### config.mk
export PLATFORM = ihp-sg13g2
export DESIGN_NAME = mac_arbiter
export DESIGN_NICKNAME = d
export VERILOG_FILES = /design/src/rtl/mac_arb_pkg.sv /design/src/rtl/mac_arb_rsp_fifo.sv /design/src/rtl/mac_arbiter.sv
export SDC_FILE = /design/constraint.sdc
export NUM_CORES = 1
export LEC_CHECK = 0
export ABC_AREA = 1
export BUFFER_PORTS_ARGS = -buffer_cell sg13g2_buf_2
export CORE_ASPECT_RATIO = 1.1
export CORE_UTILIZATION = 35
export DETAILED_ROUTE_END_ITERATION = 10
export SLEW_MARGIN = 20
export SYNTH_ARGS = -nofsm -noshare
export SYNTH_HDL_FRONTEND = slang
export SYNTH_SLANG_ARGS = --single-unit
### constraint.sdc
create_clock -name clk -period 1 [get_ports clk]
set_input_delay 0.2 -clock clk [delete_from_list [all_inputs] [get_ports clk]]
set_output_delay 0.2 -clock clk [all_outputs]
set_load 0.02 [all_outputs]
### src/rtl/mac_arb_pkg.sv
// mac_arb_pkg: shared types and default sizes for the multiply-add arbiter
package mac_arb_pkg;
  localparam int W_DEF = 8;
  localparam int LAT_DEF = 3;
  localparam int DEPTH_DEF = 2;
  typedef logic id_t;
  typedef struct packed {
    logic valid;
    id_t  id;
  } tag_t;
  typedef enum logic {PRI0, PRI1} pri_e;
endpackage

### src/rtl/mac_arb_rsp_fifo.sv
// mac_arb_rsp_fifo: DEPTH-entry response FIFO; the caller guarantees no write when full
module mac_arb_rsp_fifo #(
  parameter int W = 8,
  parameter int DEPTH = 2
) (
  input  logic         clk,
  input  logic         rst_n,
  input  logic         wr,
  input  logic [W-1:0] wdata,
  output logic         valid,
  input  logic         ready,
  output logic [W-1:0] data
);
  localparam int PW = DEPTH > 1 ? $clog2(DEPTH) : 1;
  localparam int CW = $clog2(DEPTH + 1);
  logic [W-1:0] mem [DEPTH];
  logic [PW-1:0] rp, wp;
  logic [CW-1:0] cnt;
  logic pop;
  function automatic logic [PW-1:0] inc(input logic [PW-1:0] p);
    return p == PW'(DEPTH - 1) ? '0 : p + 1'b1;
  endfunction
  assign valid = cnt != '0;
  assign data = mem[rp];
  assign pop = valid && ready;
  always_ff @(posedge clk or negedge rst_n) begin
    if (!rst_n) begin
      for (int i = 0; i < DEPTH; i++) mem[i] <= '0;
      rp <= '0;
      wp <= '0;
      cnt <= '0;
    end else begin
      if (wr) begin
        mem[wp] <= wdata;
        wp <= inc(wp);
      end
      if (pop) rp <= inc(rp);
      cnt <= cnt + CW'(wr) - CW'(pop);
    end
  end
endmodule

### src/rtl/mac_arbiter.sv
// mac_arbiter: round-robin, credit-gated sharing of a fixed-latency multiply-add pipeline
// Optional per-requester statistics counters under MAC_ARB_STATS_EN.
module mac_arbiter
  import mac_arb_pkg::*;
#(
  parameter int W = W_DEF,
  parameter int LAT = LAT_DEF,
  parameter int DEPTH = DEPTH_DEF
) (
  input  logic         clk,
  input  logic         rst_n,
  input  logic         req0_valid,
  output logic         req0_ready,
  input  logic [W-1:0] req0_a,
  input  logic [W-1:0] req0_b,
  input  logic [W-1:0] req0_c,
  input  logic         req1_valid,
  output logic         req1_ready,
  input  logic [W-1:0] req1_a,
  input  logic [W-1:0] req1_b,
  input  logic [W-1:0] req1_c,
  output logic [W-1:0] dp_a,
  output logic [W-1:0] dp_b,
  output logic [W-1:0] dp_c,
  input  logic [W-1:0] dp_result,
  output logic         rsp0_valid,
  input  logic         rsp0_ready,
  output logic [W-1:0] rsp0_data,
  output logic         rsp1_valid,
  input  logic         rsp1_ready,
  output logic [W-1:0] rsp1_data
`ifdef MAC_ARB_STATS_EN
  ,
  output logic [15:0]  stat_issue0,
  output logic [15:0]  stat_issue1,
  output logic [15:0]  stat_block
`endif
);
  localparam int CW = $clog2(DEPTH + 1);
  pri_e state, nxt;
  logic [CW-1:0] cred0, cred1;
  logic elig0, elig1, g0, g1, pop0, pop1;
  tag_t [LAT:0] tags;
  assign elig0 = req0_valid && cred0 < CW'(DEPTH);
  assign elig1 = req1_valid && cred1 < CW'(DEPTH);
  assign req0_ready = g0;
  assign req1_ready = g1;
  assign pop0 = rsp0_valid && rsp0_ready;
  assign pop1 = rsp1_valid && rsp1_ready;
  always_comb begin
    g0 = state == PRI0 ? elig0 : elig0 && !elig1;
    g1 = state == PRI1 ? elig1 : elig1 && !elig0;
    nxt = g0 ? PRI1 : g1 ? PRI0 : state;
  end
  always_ff @(posedge clk or negedge rst_n) begin
    if (!rst_n) state <= PRI0;
    else state <= nxt;
  end
  // tags[LAT] lines up with the cycle dp_result holds that beat's result
  always_ff @(posedge clk or negedge rst_n) begin
    if (!rst_n) begin
      dp_a <= '0;
      dp_b <= '0;
      dp_c <= '0;
      tags <= '0;
      cred0 <= '0;
      cred1 <= '0;
    end else begin
      if (g0 || g1) begin
        dp_a <= g1 ? req1_a : req0_a;
        dp_b <= g1 ? req1_b : req0_b;
        dp_c <= g1 ? req1_c : req0_c;
      end
      tags <= {tags[LAT-1:0], tag_t'{valid: g0 || g1, id: g1}};
      cred0 <= cred0 + CW'(g0) - CW'(pop0);
      cred1 <= cred1 + CW'(g1) - CW'(pop1);
    end
  end
  mac_arb_rsp_fifo #(.W(W), .DEPTH(DEPTH)) u_fifo0 (
    .clk(clk), .rst_n(rst_n), .wr(tags[LAT].valid && !tags[LAT].id), .wdata(dp_result),
    .valid(rsp0_valid), .ready(rsp0_ready), .data(rsp0_data)
  );
  mac_arb_rsp_fifo #(.W(W), .DEPTH(DEPTH)) u_fifo1 (
    .clk(clk), .rst_n(rst_n), .wr(tags[LAT].valid && tags[LAT].id), .wdata(dp_result),
    .valid(rsp1_valid), .ready(rsp1_ready), .data(rsp1_data)
  );
`ifdef MAC_ARB_STATS_EN
  logic blk;
  assign blk = (req0_valid && cred0 == CW'(DEPTH)) || (req1_valid && cred1 == CW'(DEPTH));
  always_ff @(posedge clk or negedge rst_n) begin
    if (!rst_n) begin
      stat_issue0 <= '0;
      stat_issue1 <= '0;
      stat_block <= '0;
    end else begin
      stat_issue0 <= stat_issue0 + 16'(g0 && stat_issue0 != 16'hFFFF);
      stat_issue1 <= stat_issue1 + 16'(g1 && stat_issue1 != 16'hFFFF);
      stat_block <= stat_block + 16'(blk && stat_block != 16'hFFFF);
    end
  end
`endif
endmodule

# Yosys cells after proc, flatten, opt, wreduce, memory -nomap -nowiden
# Index checks and enable logic that the tools add are counted.
# W data, S select, Z words.
[totals] reg_bits=77 output_inout_bits=44 in_bits=62
[classes] bitwise=4 muxes=23 reduce_logical=17 n_lt_le_gt_ge=8 n_addsub=12
[op_table] operator="$mux W8" count=11
[op_table] operator="$bwmux W16" count=2
[op_table] operator="$demux W8 S1" count=2
[op_table] operator="$logic_and A1 B1 Y1" count=10
[op_table] operator="$add A2 B1 Y2" count=4
[op_table] operator="$ge A2 B2 Y1 const B" count=4
[op_table] operator="$mux W1" count=8
[op_table] operator="$not A1 Y2" count=4
[op_table] operator="$sub A2 B1 Y2" count=4
[op_table] operator="$reduce_bool A2 Y1" count=3
[op_table] operator="$add A1 B1 Y1 const B" count=4
[op_table] operator="$lt A2 B1 Y1 const B" count=2
[op_table] operator="$lt A2 B2 Y1 const B" count=2
[op_table] operator="$logic_not A1 Y1" count=3
[op_table] operator="$logic_or A1 B1 Y1" count=1

# Longest topological paths before layout
# Gate-level depths: netlist (run 1).
[depth] ltp_word=7 ltp_mapped=9 ltp_nobuf=7

# Hierarchy
# A second synthesis (run 1) with hierarchy kept.
[unflattened] hier_cells=427 hier_area_um2=6755.0
[modules_own_cells] mod="mac_arbiter" seq_area_each_um2=1812.6 area_each_um2=3463.7 n_inst=1 cells_per_inst=247
[modules_own_cells] mod="mac_arb_rsp_fifo" seq_area_each_um2=979.8 area_each_um2=1645.7 n_inst=2 cells_per_inst=90

# Worst setup path before layout (run 1)
# Ideal clock, no wire load.
[synth_path] path_kind="input port to flip-flop" from="in req1_valid" to="reg dp_a[0]" path_stages=8 arrival_time_ns=0.754 slack_ns=0.119 n_path_buf=2 cell_sequence="inv_2 -> nor2_2 -> buf_8 -> inv_1 -> a21oi_2 -> buf_2 -> nor2_1 -> o21ai_1"
[synth_via] elab_cells_between_ends=8 cone_classes="3 x mux; 5 x reduce/logical"
[synth_rtl] item="start: declaration" line="mac_arbiter.sv:17" rtl="input logic req1_valid,"
[synth_rtl] item="$logic_and A1 B1 Y1 (*)" line="mac_arbiter.sv:45" rtl="assign elig1 = req1_valid && cred1 < CW'(DEPTH);"
[synth_rtl] item="$logic_and A1 B1 Y1" line="mac_arbiter.sv:52" rtl="g1 = state == PRI1 ? elig1 : elig1 && !elig0;"
[synth_rtl] item="$mux W1 (*)" line="mac_arbiter.sv:52"
[synth_rtl] item="named net req1_ready" line="mac_arbiter.sv:18" rtl="output logic req1_ready,"
[synth_rtl] item="$mux W8 / $logic_or A1 B1 Y1 (equally long branches)" line="mac_arbiter.sv:70, mac_arbiter.sv:69"
[synth_rtl] item="end signal: assignment" line="mac_arbiter.sv:70" rtl="dp_a <= g1 ? req1_a : req0_a;"
[synth_rtl] item="end: declaration" line="mac_arbiter.sv:22" rtl="output logic [W-1:0] dp_a,"
# The timed path passes the listed nets; every way through them passes the cells marked *.
# A chain may end at the register's enable or synchronous reset.

# Final worst setup path (run 1)
[layout_path] from="reg cred0[1]" to="out req0_ready"
[layout_via] elab_chain_len=4
[layout_lines] item="start: declaration" line="mac_arbiter.sv:41" rtl="logic [CW-1:0] cred0, cred1;"
[layout_lines] item="start signal: assignment" line="mac_arbiter.sv:75" rtl="cred0 <= cred0 + CW'(g0) - CW'(pop0);"
[layout_lines] item="$lt A2 B2 Y1 (*)" line="mac_arbiter.sv:44" rtl="assign elig0 = req0_valid && cred0 < CW'(DEPTH);"
[layout_lines] item="$logic_and A1 B1 Y1 (*)" line="mac_arbiter.sv:44"
[layout_lines] item="$logic_and A1 B1 Y1" line="mac_arbiter.sv:51" rtl="g0 = state == PRI0 ? elig0 : elig0 && !elig1;"
[layout_lines] item="$mux W1 (*)" line="mac_arbiter.sv:51"
[layout_lines] item="end: declaration" line="mac_arbiter.sv:13" rtl="output logic req0_ready,"
# Every way passes the cells marked *; elsewhere a longest branch is shown, timed or not.

==> results.md, run 1 <==
- Fill count: 1,054
- Worst Setup SP: cred0[1]
- Placer Congestion: 0.592
- Flop pwr share: 45.0%
- CTS tree: built
- Register area: 3780 sq um
- Final Hold Fails: 0
- Hold_ws: 0.106 ns
- Cells after Synth: 373
- Core footprint: 18,300 sq um
- Number of diodes: 0
- Clock latency on the worst-skew pair: 0.29 ns
- Power per cell area: 1690 nW/um^2
- XOR/XNOR Fraction of Synth Area: 3.30%
- Crit Path Category: reg2out
- Fin crit share: 106%
- Drt pass-1 iters: 4
- Std cell rows: 37
- H-tree levels: 4
- Synth top area share: 57.1%
- Wire per inst: 24.7 microns
- Max incr delay on CP: 0.19 ns
- CP endpoint kind: output port
- Footprint of the multi-input gates: 2450 sq um
- Setup crit start kind: flop
- Layout Utilization: 48.6%
- Largest delay contributor family on the critical path: buffers and inverters
- R2R Setup Slk: -0.05 ns
- Reg2reg end: dp_b[0]
- Hold_buf cts: 0
- Clk_skew: 0.00362 ns
- Critical path depth: 5
- Final Slew Violations: 0
- Int Power: 0.0110 W
- Vias per cell: 5.51
- Clk sinks: 77
- Clock Pin Slew Worst Setup and Hold Paths: 0.03 ns
- Yosys cell types: 23
- Switch Pwr: 0.00399 W
- Fin nets: 601
- Most frequent cells in the layout: buf_2, nand2_1, dfrbpq_1, o21ai_1, nor2_1
- Net Count, Synth: 435
- Busiest metal layer after global routing: Metal2
- Vias: 2,974
- Drt total wl: 13.4 mm
- Fmax: 939 MHz
- CP Cell Sequence: inv_4 -> nand2_2 -> buf_2 -> a21oi_2 -> buf_8
- Gr usage total: 6.30%
- Vias in the first global route: 3,297
- Unrepaired setup endpoints after global routing: yes
- Worst min path class: in2reg
- Crit path capture: req0_ready
- Main combinational cell family by area after synthesis: simple AND/OR/NAND/NOR gates
- Synth warnings: 1
- Dpl hpwl: 10.5 mm
- Commonest non-fill, non-tap cell in the layout: buf_2
- Worst R2R Start: cred0[1]
- Max-fanout violation count: 1
- Comb power frac: 32.4%
- Failing checks: fanout limit, setup timing
- Critical Path AT: 0.86 ns
- Initial antenna violation count: 0
- Metal4 global-route usage: 0%
- Die height: 179 microns
- Input/output buffers: 105
- Buffers and inverters on the worst path: 3
- GRT overflow: 0
- Register-to-Register Path Depth: 9
- Die area: 29,700 sq um
- Final setup vio count: 37
- DRC violations left: 0
- Die W: 166 microns
- N_taps: 0
- Longest Clk Path Bufs: 2
- First-pass GRT wire length: 20.9 mm
- Mux cell area share after synthesis: 4.40%
- Minimum clock period: 1.06 ns
- Metal3 Use GR: 11.2%
- Mapped Avg Cell Area: 17.7 sq um
- Sequential area share after synthesis: 57.1%
- Initial Util: 36.1%
- CP required: 0.80 ns
- Largest net degree at the start of global routing: 17
- Relative slew slack: 91.3%
- Setup WS post-layout: -0.0644 ns
- Leakage power: 658 nW
- First DRT Iteration DRCs: 148
- Antenna-violating nets left: 0
- Share of cells above drive strength 1: 35.9%
- Simple-gate portion of the synthesized area: 15.8%
- Peak VDD IR: 0.0545 V
- Crit Path Max Fanout: 2
- # IOs: 106
- Max-capacitance violation count: 0
- Total CTS buffers: 17
- Status: finished, violations left
- Cell Area, Synth: 6600 sq um
- Compound-Gate Fraction of Synth Area: 13.5%
- Largest area contributor in the netlist: dfrbpq_1
- Sw frac: 26.7%
- Slowest CP cell: dfrbpq_2
- Clock power frac: 22.6%
- Register bit total from synthesis: 77
- Root Driver: buf_8
- Synth top area cells: dfrbpq_1, nand2_1, o21ai_1
- Slew @ Worst Pin: 0.218 ns
- Global Route Metal2 Usage: 14.4%
- Area added between synthesis and finish: 34.5%
-- stage by stage --
stage | power [W] | cells | area, sq um | worst slack, ns | TNS [ns]
3_5_place_dp | 0.0111 | 508 | 7810 | -0.0359 | -0.200
2_1_floorplan | 0.00948 | 373 | 6600 | 0.119 | 0
4_1_cts | 0.0148 | 538 | 8750 | -0.0972 | -1.56
3_3_place_gp | 0.0110 | 508 | 7810 | 0.0176 | 0
5_1_grt | 0.0158 | 540 | 8880 | -0.121 | -3.60
6_report | 0.0150 | 540 | 8880 | -0.0644 | -1.08
-- cell type report --
class	instances	area share, %
flip-flops and latches	77	42.6
inverters	26	1.72
clock inverters	3	0.184
clock buffers	17	8.44
multi-input cells	253	27.6
repair buffers	164	19.4
-- Yosys cell counts --
cell	instances
nor2_2	2
nor3_1	1
inv_2	2
o21ai_1	57
nand2b_1	1
inv_1	24
nor2_1	31
mux2_1	16
xnor2_1	13
nand4_1	1
nor2b_1	3
nand2b_2	3
a21oi_2	20
nand2_2	3
buf_1	3
a21oi_1	9
buf_2	5
nand3_1	2
buf_8	5
buf_4	4
nand2_1	89
xor2_1	2
dfrbpq_1	77
-- worst min-delay path: stages --
cell	delay, ns
buf_2	0.06
a21oi_2	0.05
o21ai_1	0.05
-- state kept, by name, summed over array words and instances (netlist names) --
| register | flops |
|---|---|
| cred0 | 2 |
| cred1 | 2 |
| dp_a | 8 |
| dp_b | 8 |
| dp_c | 8 |
| state | 1 |
| tags | 8 |
| u_fifo0.cnt | 2 |
| u_fifo0.mem | 16 |
| u_fifo0.rp | 1 |
| u_fifo0.wp | 1 |
| u_fifo1.cnt | 2 |
| u_fifo1.mem | 16 |
| u_fifo1.rp | 1 |
| u_fifo1.wp | 1 |
-- power groups by stage --
| stage | clock [W] | sequential (W) | combinational (W) |
|---|---|---|---|
| floorplan | 0 | 0.00687 | 0.00262 |
| global placement | 0 | 0.00673 | 0.00425 |
| detailed placement | 0 | 0.00675 | 0.00435 |
| CTS | 0.00344 | 0.00675 | 0.00464 |
| global route | 0.00357 | 0.00688 | 0.00532 |
| finish | 0.00338 | 0.00675 | 0.00485 |
-- cell families after synthesis --
group / Yosys count
mux: 16
compound gates: 86
buf+inv: 43
simple gates: 136
flops: 77
xor+xnor: 15
-- layer usage --
| metal | vias up | part of all wire [%] | wire length [microns] |
|---|---|---|---|
| Metal1 | 1607 | - | - |
| Metal3 | 36 | 51 | 6840 |
| Metal4 | 0 | 1.2 | 165 |
| Metal2 | 1331 | 48 | 6350 |
| Metal5 | - | 0 | 0 |
-- worst min-delay path by stage --
stage,start,to,slack (ns),cells after the start
finish,req1_c[7],dp_c[7],0.11,3
global route,req1_b[6],dp_b[6],0.09,3
CTS,req1_a[2],dp_a[2],0.09,3
detailed placement,tags[5],tags[7],0.18,0
global placement,tags[0],tags[2],0.19,0
floorplan,tags[0],tags[2],0.18,0
-- repair_timing --
| item | 4_1_cts | 5_1_grt |
|---|---|---|
| gates resized for setup | 16 | 16 |
| endpoints found under the setup margin | 18 | 48 |
| setup buffers | 10 | 3 |
| cloned | 0 | 0 |
| pin swaps | 2 | 3 |
Power figures use the tool's default switching activity.
==> run 2: changes to the inputs <==
Settings changed: CTS_BUF_LIST set to sg13g2_buf_8.
==> results.md, run 2 (synthesis results as in run 1) <==
- Die height: 179 microns (unchanged)
- CTS tree: built
- Crit Path Category: reg2out
- Leakage power: 663 nW (+0.73%)
- Crit Path Max Fanout: 3 (+1)
- Reg2reg end: dp_b[0]
- Input/output buffers: 105 (unchanged)
- Number of diodes: 0 (unchanged)
- Crit path capture: req1_ready
- Worst Setup SP: cred0[1]
- Total CTS buffers: 17 (unchanged)
- Most frequent cells in the layout: buf_2, nand2_1, dfrbpq_1, o21ai_1, buf_8
- Drt total wl: 13.2 mm (-0.79%)
- Hold_ws: 0.174 ns (+0.0672 ns)
- GRT overflow: 0 (unchanged)
- Register-to-Register Path Depth: 9 (unchanged)
- Power per cell area: 1590 nW/um^2 (-5.8%)
- Fmax: 1000 MHz (+6.6%)
- First-pass GRT wire length: 20.8 mm (-0.62%)
- Top flop regs: u_fifo0.mem x16, u_fifo1.mem x16
- Core footprint: 18,300 sq um (unchanged)
- Clk_skew: 0.00361 ns (-0.00000590 ns)
- Setup crit start kind: flop
- Layout Utilization: 47.2% (-1.4 points)
- Placer Congestion: 0.592 (unchanged)
- Slew @ Worst Pin: 0.216 ns (-0.00205 ns)
- Final Slew Violations: 0 (unchanged)
- Initial Util: 36.1% (unchanged)
- Die W: 166 microns (unchanged)
- Slowest CP cell: dfrbpq_2
- Gr usage total: 6.23% (-0.070 points)
- Hold_buf cts: 0 (unchanged)
- Initial antenna violation count: 0 (unchanged)
- # IOs: 106 (unchanged)
- CP Cell Sequence: inv_4 -> nand2_2 -> inv_2 -> a21oi_2 -> buf_8 -> buf_16
- H-tree levels: 4 (unchanged)
- Drt pass-1 iters: 4 (unchanged)
- Area added between synthesis and finish: 30.6%
- Cell Area, Placed: 7810 sq um (unchanged)
- Dpl hpwl: 10.5 mm (unchanged)
- Clock Pin Slew Worst Setup and Hold Paths: 0.03 ns (about the same)
- Vias in the first global route: 3,312 (+0.45%)
- Commonest non-fill, non-tap cell in the layout: buf_2
- Final Hold Fails: 0 (unchanged)
- Design area: 8620 sq um (-2.9%)
- N_taps: 0 (unchanged)
- First DRT Iteration DRCs: 183 (+24%)
- Placed Cells: 508 (unchanged)
- Vias per cell: 5.48 (-0.54%)
- Critical Path AT: 0.80 ns (-0.06 ns)
- Count of non-filler cells in the finished layout: 544 (+0.74%)
- Largest net degree at the start of global routing: 17 (unchanged)
- CP endpoint kind: output port
- Setup WS post-layout: 0.00146 ns (+0.0659 ns)
- Std cell rows: 37 (unchanged)
- Max incr delay on CP: 0.19 ns (about the same)
- Max-fanout violation count: 1 (unchanged)
- Share of cells above drive strength 1: 37.3% (+1.4 points)
- Relative slew slack: 91.4% (about the same)
- Fin nets: 605 (+0.67%)
- Peak VDD IR: 0.0415 V (-24%)
- R2R Setup Slk: 0.04 ns (+0.09 ns)
- Minimum clock period: 0.999 ns (-0.0659 ns)
- Failing checks: fanout limit
- Worst R2R Start: cred0[1]
- Clk sinks: 77 (unchanged)
- Place WS: -0.0359 ns (unchanged)
- Wire per inst: 24.4 microns (-1.5%)
- Antenna-violating nets left: 0 (unchanged)
- Fin crit share: 99.9% (-6.6 points)
- Unrepaired setup endpoints after global routing: yes
- Die area: 29,700 sq um (unchanged)
- Root Driver: buf_8
- Status: finished, violations left
- Worst min path class: in2reg
- Final setup vio count: 0 (-100%)
- Clock latency on the worst-skew pair: 0.22 ns (-0.07 ns)
- DRC violations left: 0 (unchanged)
- Longest Clk Path Bufs: 2 (unchanged)
- CP required: 0.80 ns (about the same)
- Max-capacitance violation count: 0 (unchanged)
- Vias: 2,980 (+0.20%)
- Fill count: 1,078 (+2.3%)
run 2: area by class of cell:
class / count / area [sq um] / area share (%)
Clock buffer: 17 / 401 / 4.65
Clock inverter: 3 / 16.3 / 0.189
Inverter: 26 / 151 / 1.75
Multi-Input combinational cell: 253 / 2470 / 28.7
Sequential cell: 77 / 3780 / 43.8
Timing Repair Buffer: 168 / 1800 / 20.9
run 2: critical path: cells and delay by family, from the launching register on:
kind	cells	cell delay, ns
AOI/OAI and AO/OA	1	0.07
buffers and inverters	4	0.24
DFF	1	0.19
and+or+nand+nor	1	0.07
run 2: timing repair:
item                                    in CTS  in global routing
endpoints found under the setup margin      18                 47
resized for setup                           13                 31
pin swaps                                    4                  4
setup buffers                               14                  5
run 2: where the power goes:
group	internal [W]	switching (W)	total [W]
sequential	0.00623	0.000507	0.00674
combinational	0.00245	0.00251	0.00496
clock	0.00124	0.000778	0.00202
run 2: per-stage QoR:
stage	power (W)	setup TNS [ns]
final	0.0137	0
after global routing	0.0145	-0.676
after CTS	0.0135	-0.0409
after detailed placement	0.0111	-0.200
after global placement	0.0110	0
after floorplan	0.00948	0
run 2: per-layer routing:
metal / global-route usage [%] / wire length, microns
Metal3: 11.1 / 6830
Metal5: 0 / 0
Metal4: 0 / 99
Metal2: 14.1 / 6320
run 2: worst min-delay path by stage:
stage	start	end	slack [ns]	depth (start not counted)
floorplan	tags[0]	tags[2]	0.18	0
global placement	tags[0]	tags[2]	0.19	0
detailed placement	tags[5]	tags[7]	0.18	0
CTS	req1_c[7]	dp_c[7]	0.16	3
global route	req1_b[6]	dp_b[6]	0.16	3
finish	req1_c[7]	dp_c[7]	0.17	3
==> run 3: changes to the inputs <==
Settings changed: RECOVER_POWER set to 100, SYNTH_HIERARCHICAL set to 1.
==> results.md, run 3 <==
- Sequential area share after synthesis: 55.8% (-1.3 points)
- Minimum clock period: 0.977 ns (-0.0213 ns)
- Commonest non-fill, non-tap cell in the layout: nand2_1
- Metal4 global-route usage: 0% (unchanged)
- Largest net degree at the start of global routing: 17 (unchanged)
- Top flop regs: u_fifo0/mem x16, u_fifo1/mem x16
- Global Route Metal2 Usage: 13.8% (-0.31 points)
- Synth top area cells: dfrbpq_1, nand2_1, o21ai_1
- Largest area contributor in the netlist: dfrbpq_1
- N_taps: 0 (unchanged)
- GRT overflow: 0 (unchanged)
- Peak VDD IR: 0.0485 V (+17%)
- Total CTS buffers: 17 (unchanged)
- Fmax: 1020 MHz (+2.2%)
- Hold_buf cts: 0 (unchanged)
- Gr usage total: 6.16% (-0.067 points)
- Final Hold Fails: 0 (unchanged)
- Register bit total from synthesis: 77 (unchanged)
- Wire per inst: 22.8 microns (-6.2%)
- Vias per cell: 5.30 (-3.3%)
- Clock latency on the worst-skew pair: 0.22 ns (about the same)
- Clk sinks: 77 (unchanged)
- Area added between synthesis and finish: 27.0%
- Number of diodes: 0 (unchanged)
- Switch Pwr: 0.00365 W (-3.9%)
- Dpl hpwl: 10.7 mm (+1.6%)
- Count leader, synth: nand2_1
- Worst min path class: in2reg
- Std cell rows: 38 (+2.7%)
- Drt pass-1 iters: 4 (unchanged)
- Most frequent cells in the layout: nand2_1, buf_2, dfrbpq_1, buf_1, inv_1
- Sw frac: 27.6% (-0.10 points)
- Final setup vio count: 0 (unchanged)
- Net Count, Synth: 489 (+12%)
- Crit-path most repeated cell: buf_8
- CP required: 0.80 ns (about the same)
- Metal3 Use GR: 11.1% (-0.061 points)
- Slowest CP cell: dfrbpq_2
- Flop pwr share: 50.5% (+1.4 points)
- Buffers and inverters on the worst path: 2 (-2)
- Clock power frac: 15.3% (+0.6 points)
- Drt total wl: 13.5 mm (+2.1%)
- Die height: 181 microns (+0.94%)
- Die area: 30,300 sq um (+1.9%)
- First-pass GRT wire length: 21.1 mm (+1.7%)
- Core footprint: 19,000 sq um (+3.8%)
- Cell Area, Synth: 6760 sq um (+2.3%)
- Comb power frac: 34.2% (-1.9 points)
- Root Driver: buf_8
- Mapped Avg Cell Area: 15.8 sq um (-11%)
- Max-capacitance violation count: 0 (unchanged)
- Busiest metal layer after global routing: Metal2
- Fin crit share: 97.7% (-2.1 points)
- Synth top area share: 55.8% (-1.3 points)
- Design area: 8580 sq um (-0.51%)
- Final Slew Violations: 0 (unchanged)
- Int Power: 0.00958 W (-3.4%)
- Crit Path Category: reg2out
- CP endpoint kind: output port
- Leakage power: 706 nW (+6.5%)
- Failing checks: fanout limit
- Yosys cell types: 21 (-8.7%)
- Fin nets: 653 (+7.9%)
- Max-fanout violation count: 1 (unchanged)
- Share of cells above drive strength 1: 26.7% (-11 points)
- Die W: 167 microns (+0.92%)
- Count of non-filler cells in the finished layout: 592 (+8.8%)
- Largest delay contributor family on the critical path: flip-flops
- H-tree levels: 4 (unchanged)
- CP Cell Sequence: buf_8 -> mux2_1 -> buf_8
- Cells after Synth: 427 (+14%)
- DRC violations left: 0 (unchanged)
- Final TNS setup: 0 ns (unchanged)
- Clock Pin Slew Worst Setup and Hold Paths: 0.03 ns (about the same)
- Max incr delay on CP: 0.19 ns (about the same)
- CTS tree: built
- Crit Path Max Fanout: 8 (+5)
- First DRT Iteration DRCs: 156 (-15%)
- Synth Flop Type: dfrbpq_1
- Antenna-violating nets left: 0 (unchanged)
- Cell Area, Placed: 7980 sq um (+2.1%)
- Vias in the first global route: 3,442 (+3.9%)
- Placed Cells: 562 (+11%)
- Clk_skew: 0.00409 ns (+0.000479 ns)
- Placer Congestion: 0.584 (-1.4%)
- Setup crit start kind: flop
- Initial antenna violation count: 0 (unchanged)
- Status: finished, violations left
- Initial Util: 35.6% (-0.52 points)
- Vias: 3,137 (+5.3%)
- Critical Path AT: 0.78 ns (-0.02 ns)
- Power per cell area: 1540 nW/um^2 (-3.0%)
- Synth warnings: 5 (+4)
- Input/output buffers: 105 (unchanged)
- Longest Clk Path Bufs: 2 (unchanged)
- Synth cell count leaders: nand2_1, dfrbpq_1, inv_1
- Unrepaired setup endpoints after global routing: yes
- Relative slew slack: 90.9% (-0.51 points)
- # IOs: 106 (unchanged)
- Slew @ Worst Pin: 0.229 ns (+0.0128 ns)
[run 3: changes by cell type after synthesis, sizes merged]
cell | before | now
xnor2 | 13 | 7
nand2b | 4 | 26
o21ai | 57 | 33
xor2 | 2 | 4
nand2 | 92 | 195
inv | 26 | 36
nor2 | 33 | 5
buf | 17 | 14
nand4 | 1 | 0
a21oi | 29 | 2
nand3 | 2 | 8
[run 3: repair_timing]
| item | 4_1_cts | 5_1_grt |
|---|---|---|
| pin swaps | 2 | 4 |
| setup buffers | 4 | 6 |
| gates resized for setup | 10 | 16 |
| setup endpoints to repair | 27 | 41 |
[run 3: path summary, 6_finish.rpt]
check                              from              end  slack, ns  cells past startpoint
min                        dp_result[3]  u_fifo0/mem[11]       0.18                      3
max                          u_fifo1/rp     rsp1_data[1]       0.02                      3
max in group asynchronous         rst_n  u_fifo0/mem[11]       0.21                      3
min in group asynchronous         rst_n         cred1[0]       0.26                      1
max reg2reg                    cred1[1]          dp_a[7]       0.06                      9
min reg2reg                     tags[1]          tags[3]       0.19                      0
[run 3: worst reg2reg max path: stages, from the launching register on]
cell	delay (ns)
dfrbpq_2	0.20
inv_1	0.05
nand3_1	0.09
nand2_2	0.07
buf_4	0.11
buf_8	0.08
buf_1	0.07
nand2_1	0.05
nand2_1	0.04
nand2_1	0.05
[run 3: power by group through the flow]
stage	registers [W]	logic [W]	clock network [W]
finish	0.00668	0.00452	0.00203
global route	0.00680	0.00498	0.00220
detailed placement	0.00669	0.00423	0
CTS	0.00668	0.00442	0.00207
floorplan	0.00682	0.00248	0
global placement	0.00667	0.00412	0
[run 3: cells by family after synthesis]
kind of cell / count (synthesis) / share of synthesized area [%]
DFF: 77 / 55.8
AOI/OAI and AO/OA: 35 / 4.70
muxes: 16 / 4.30
xor gates and xnor gates: 11 / 2.36
and+or+nand+nor: 238 / 27.0
buffers and inverters: 50 / 5.77
[run 3: final cells by class]
class | instances | area, sq um
Clock buffer | 17 | 401
Sequential cell | 77 | 3780
Multi-Input combinational cell | 300 | 2610
Inverter | 36 | 203
Fill cell | 1141 | 10400
Timing Repair Buffer | 159 | 1560
Clock inverter | 3 | 16.3
[run 3: stage by stage]
step                power (W)  hold slack [ns]  setup slack [ns]  utilization, %
detailed placement     0.0109            0.184            -0.100            42.1
floorplan             0.00930            0.184            0.0879               -
global route           0.0140            0.171           -0.0318            45.2
CTS                    0.0132            0.170           0.00182            44.8
finish                 0.0132            0.182            0.0227            45.2
global placement       0.0108            0.185           -0.0106            42.0
[run 3: metal layers]
layer	up-vias	part of all wire [%]	wire length, microns
Metal5	-	0	0
Metal4	0	0.73	99
Metal3	15	50	6760
Metal2	1408	49	6670
Metal1	1714	-	-
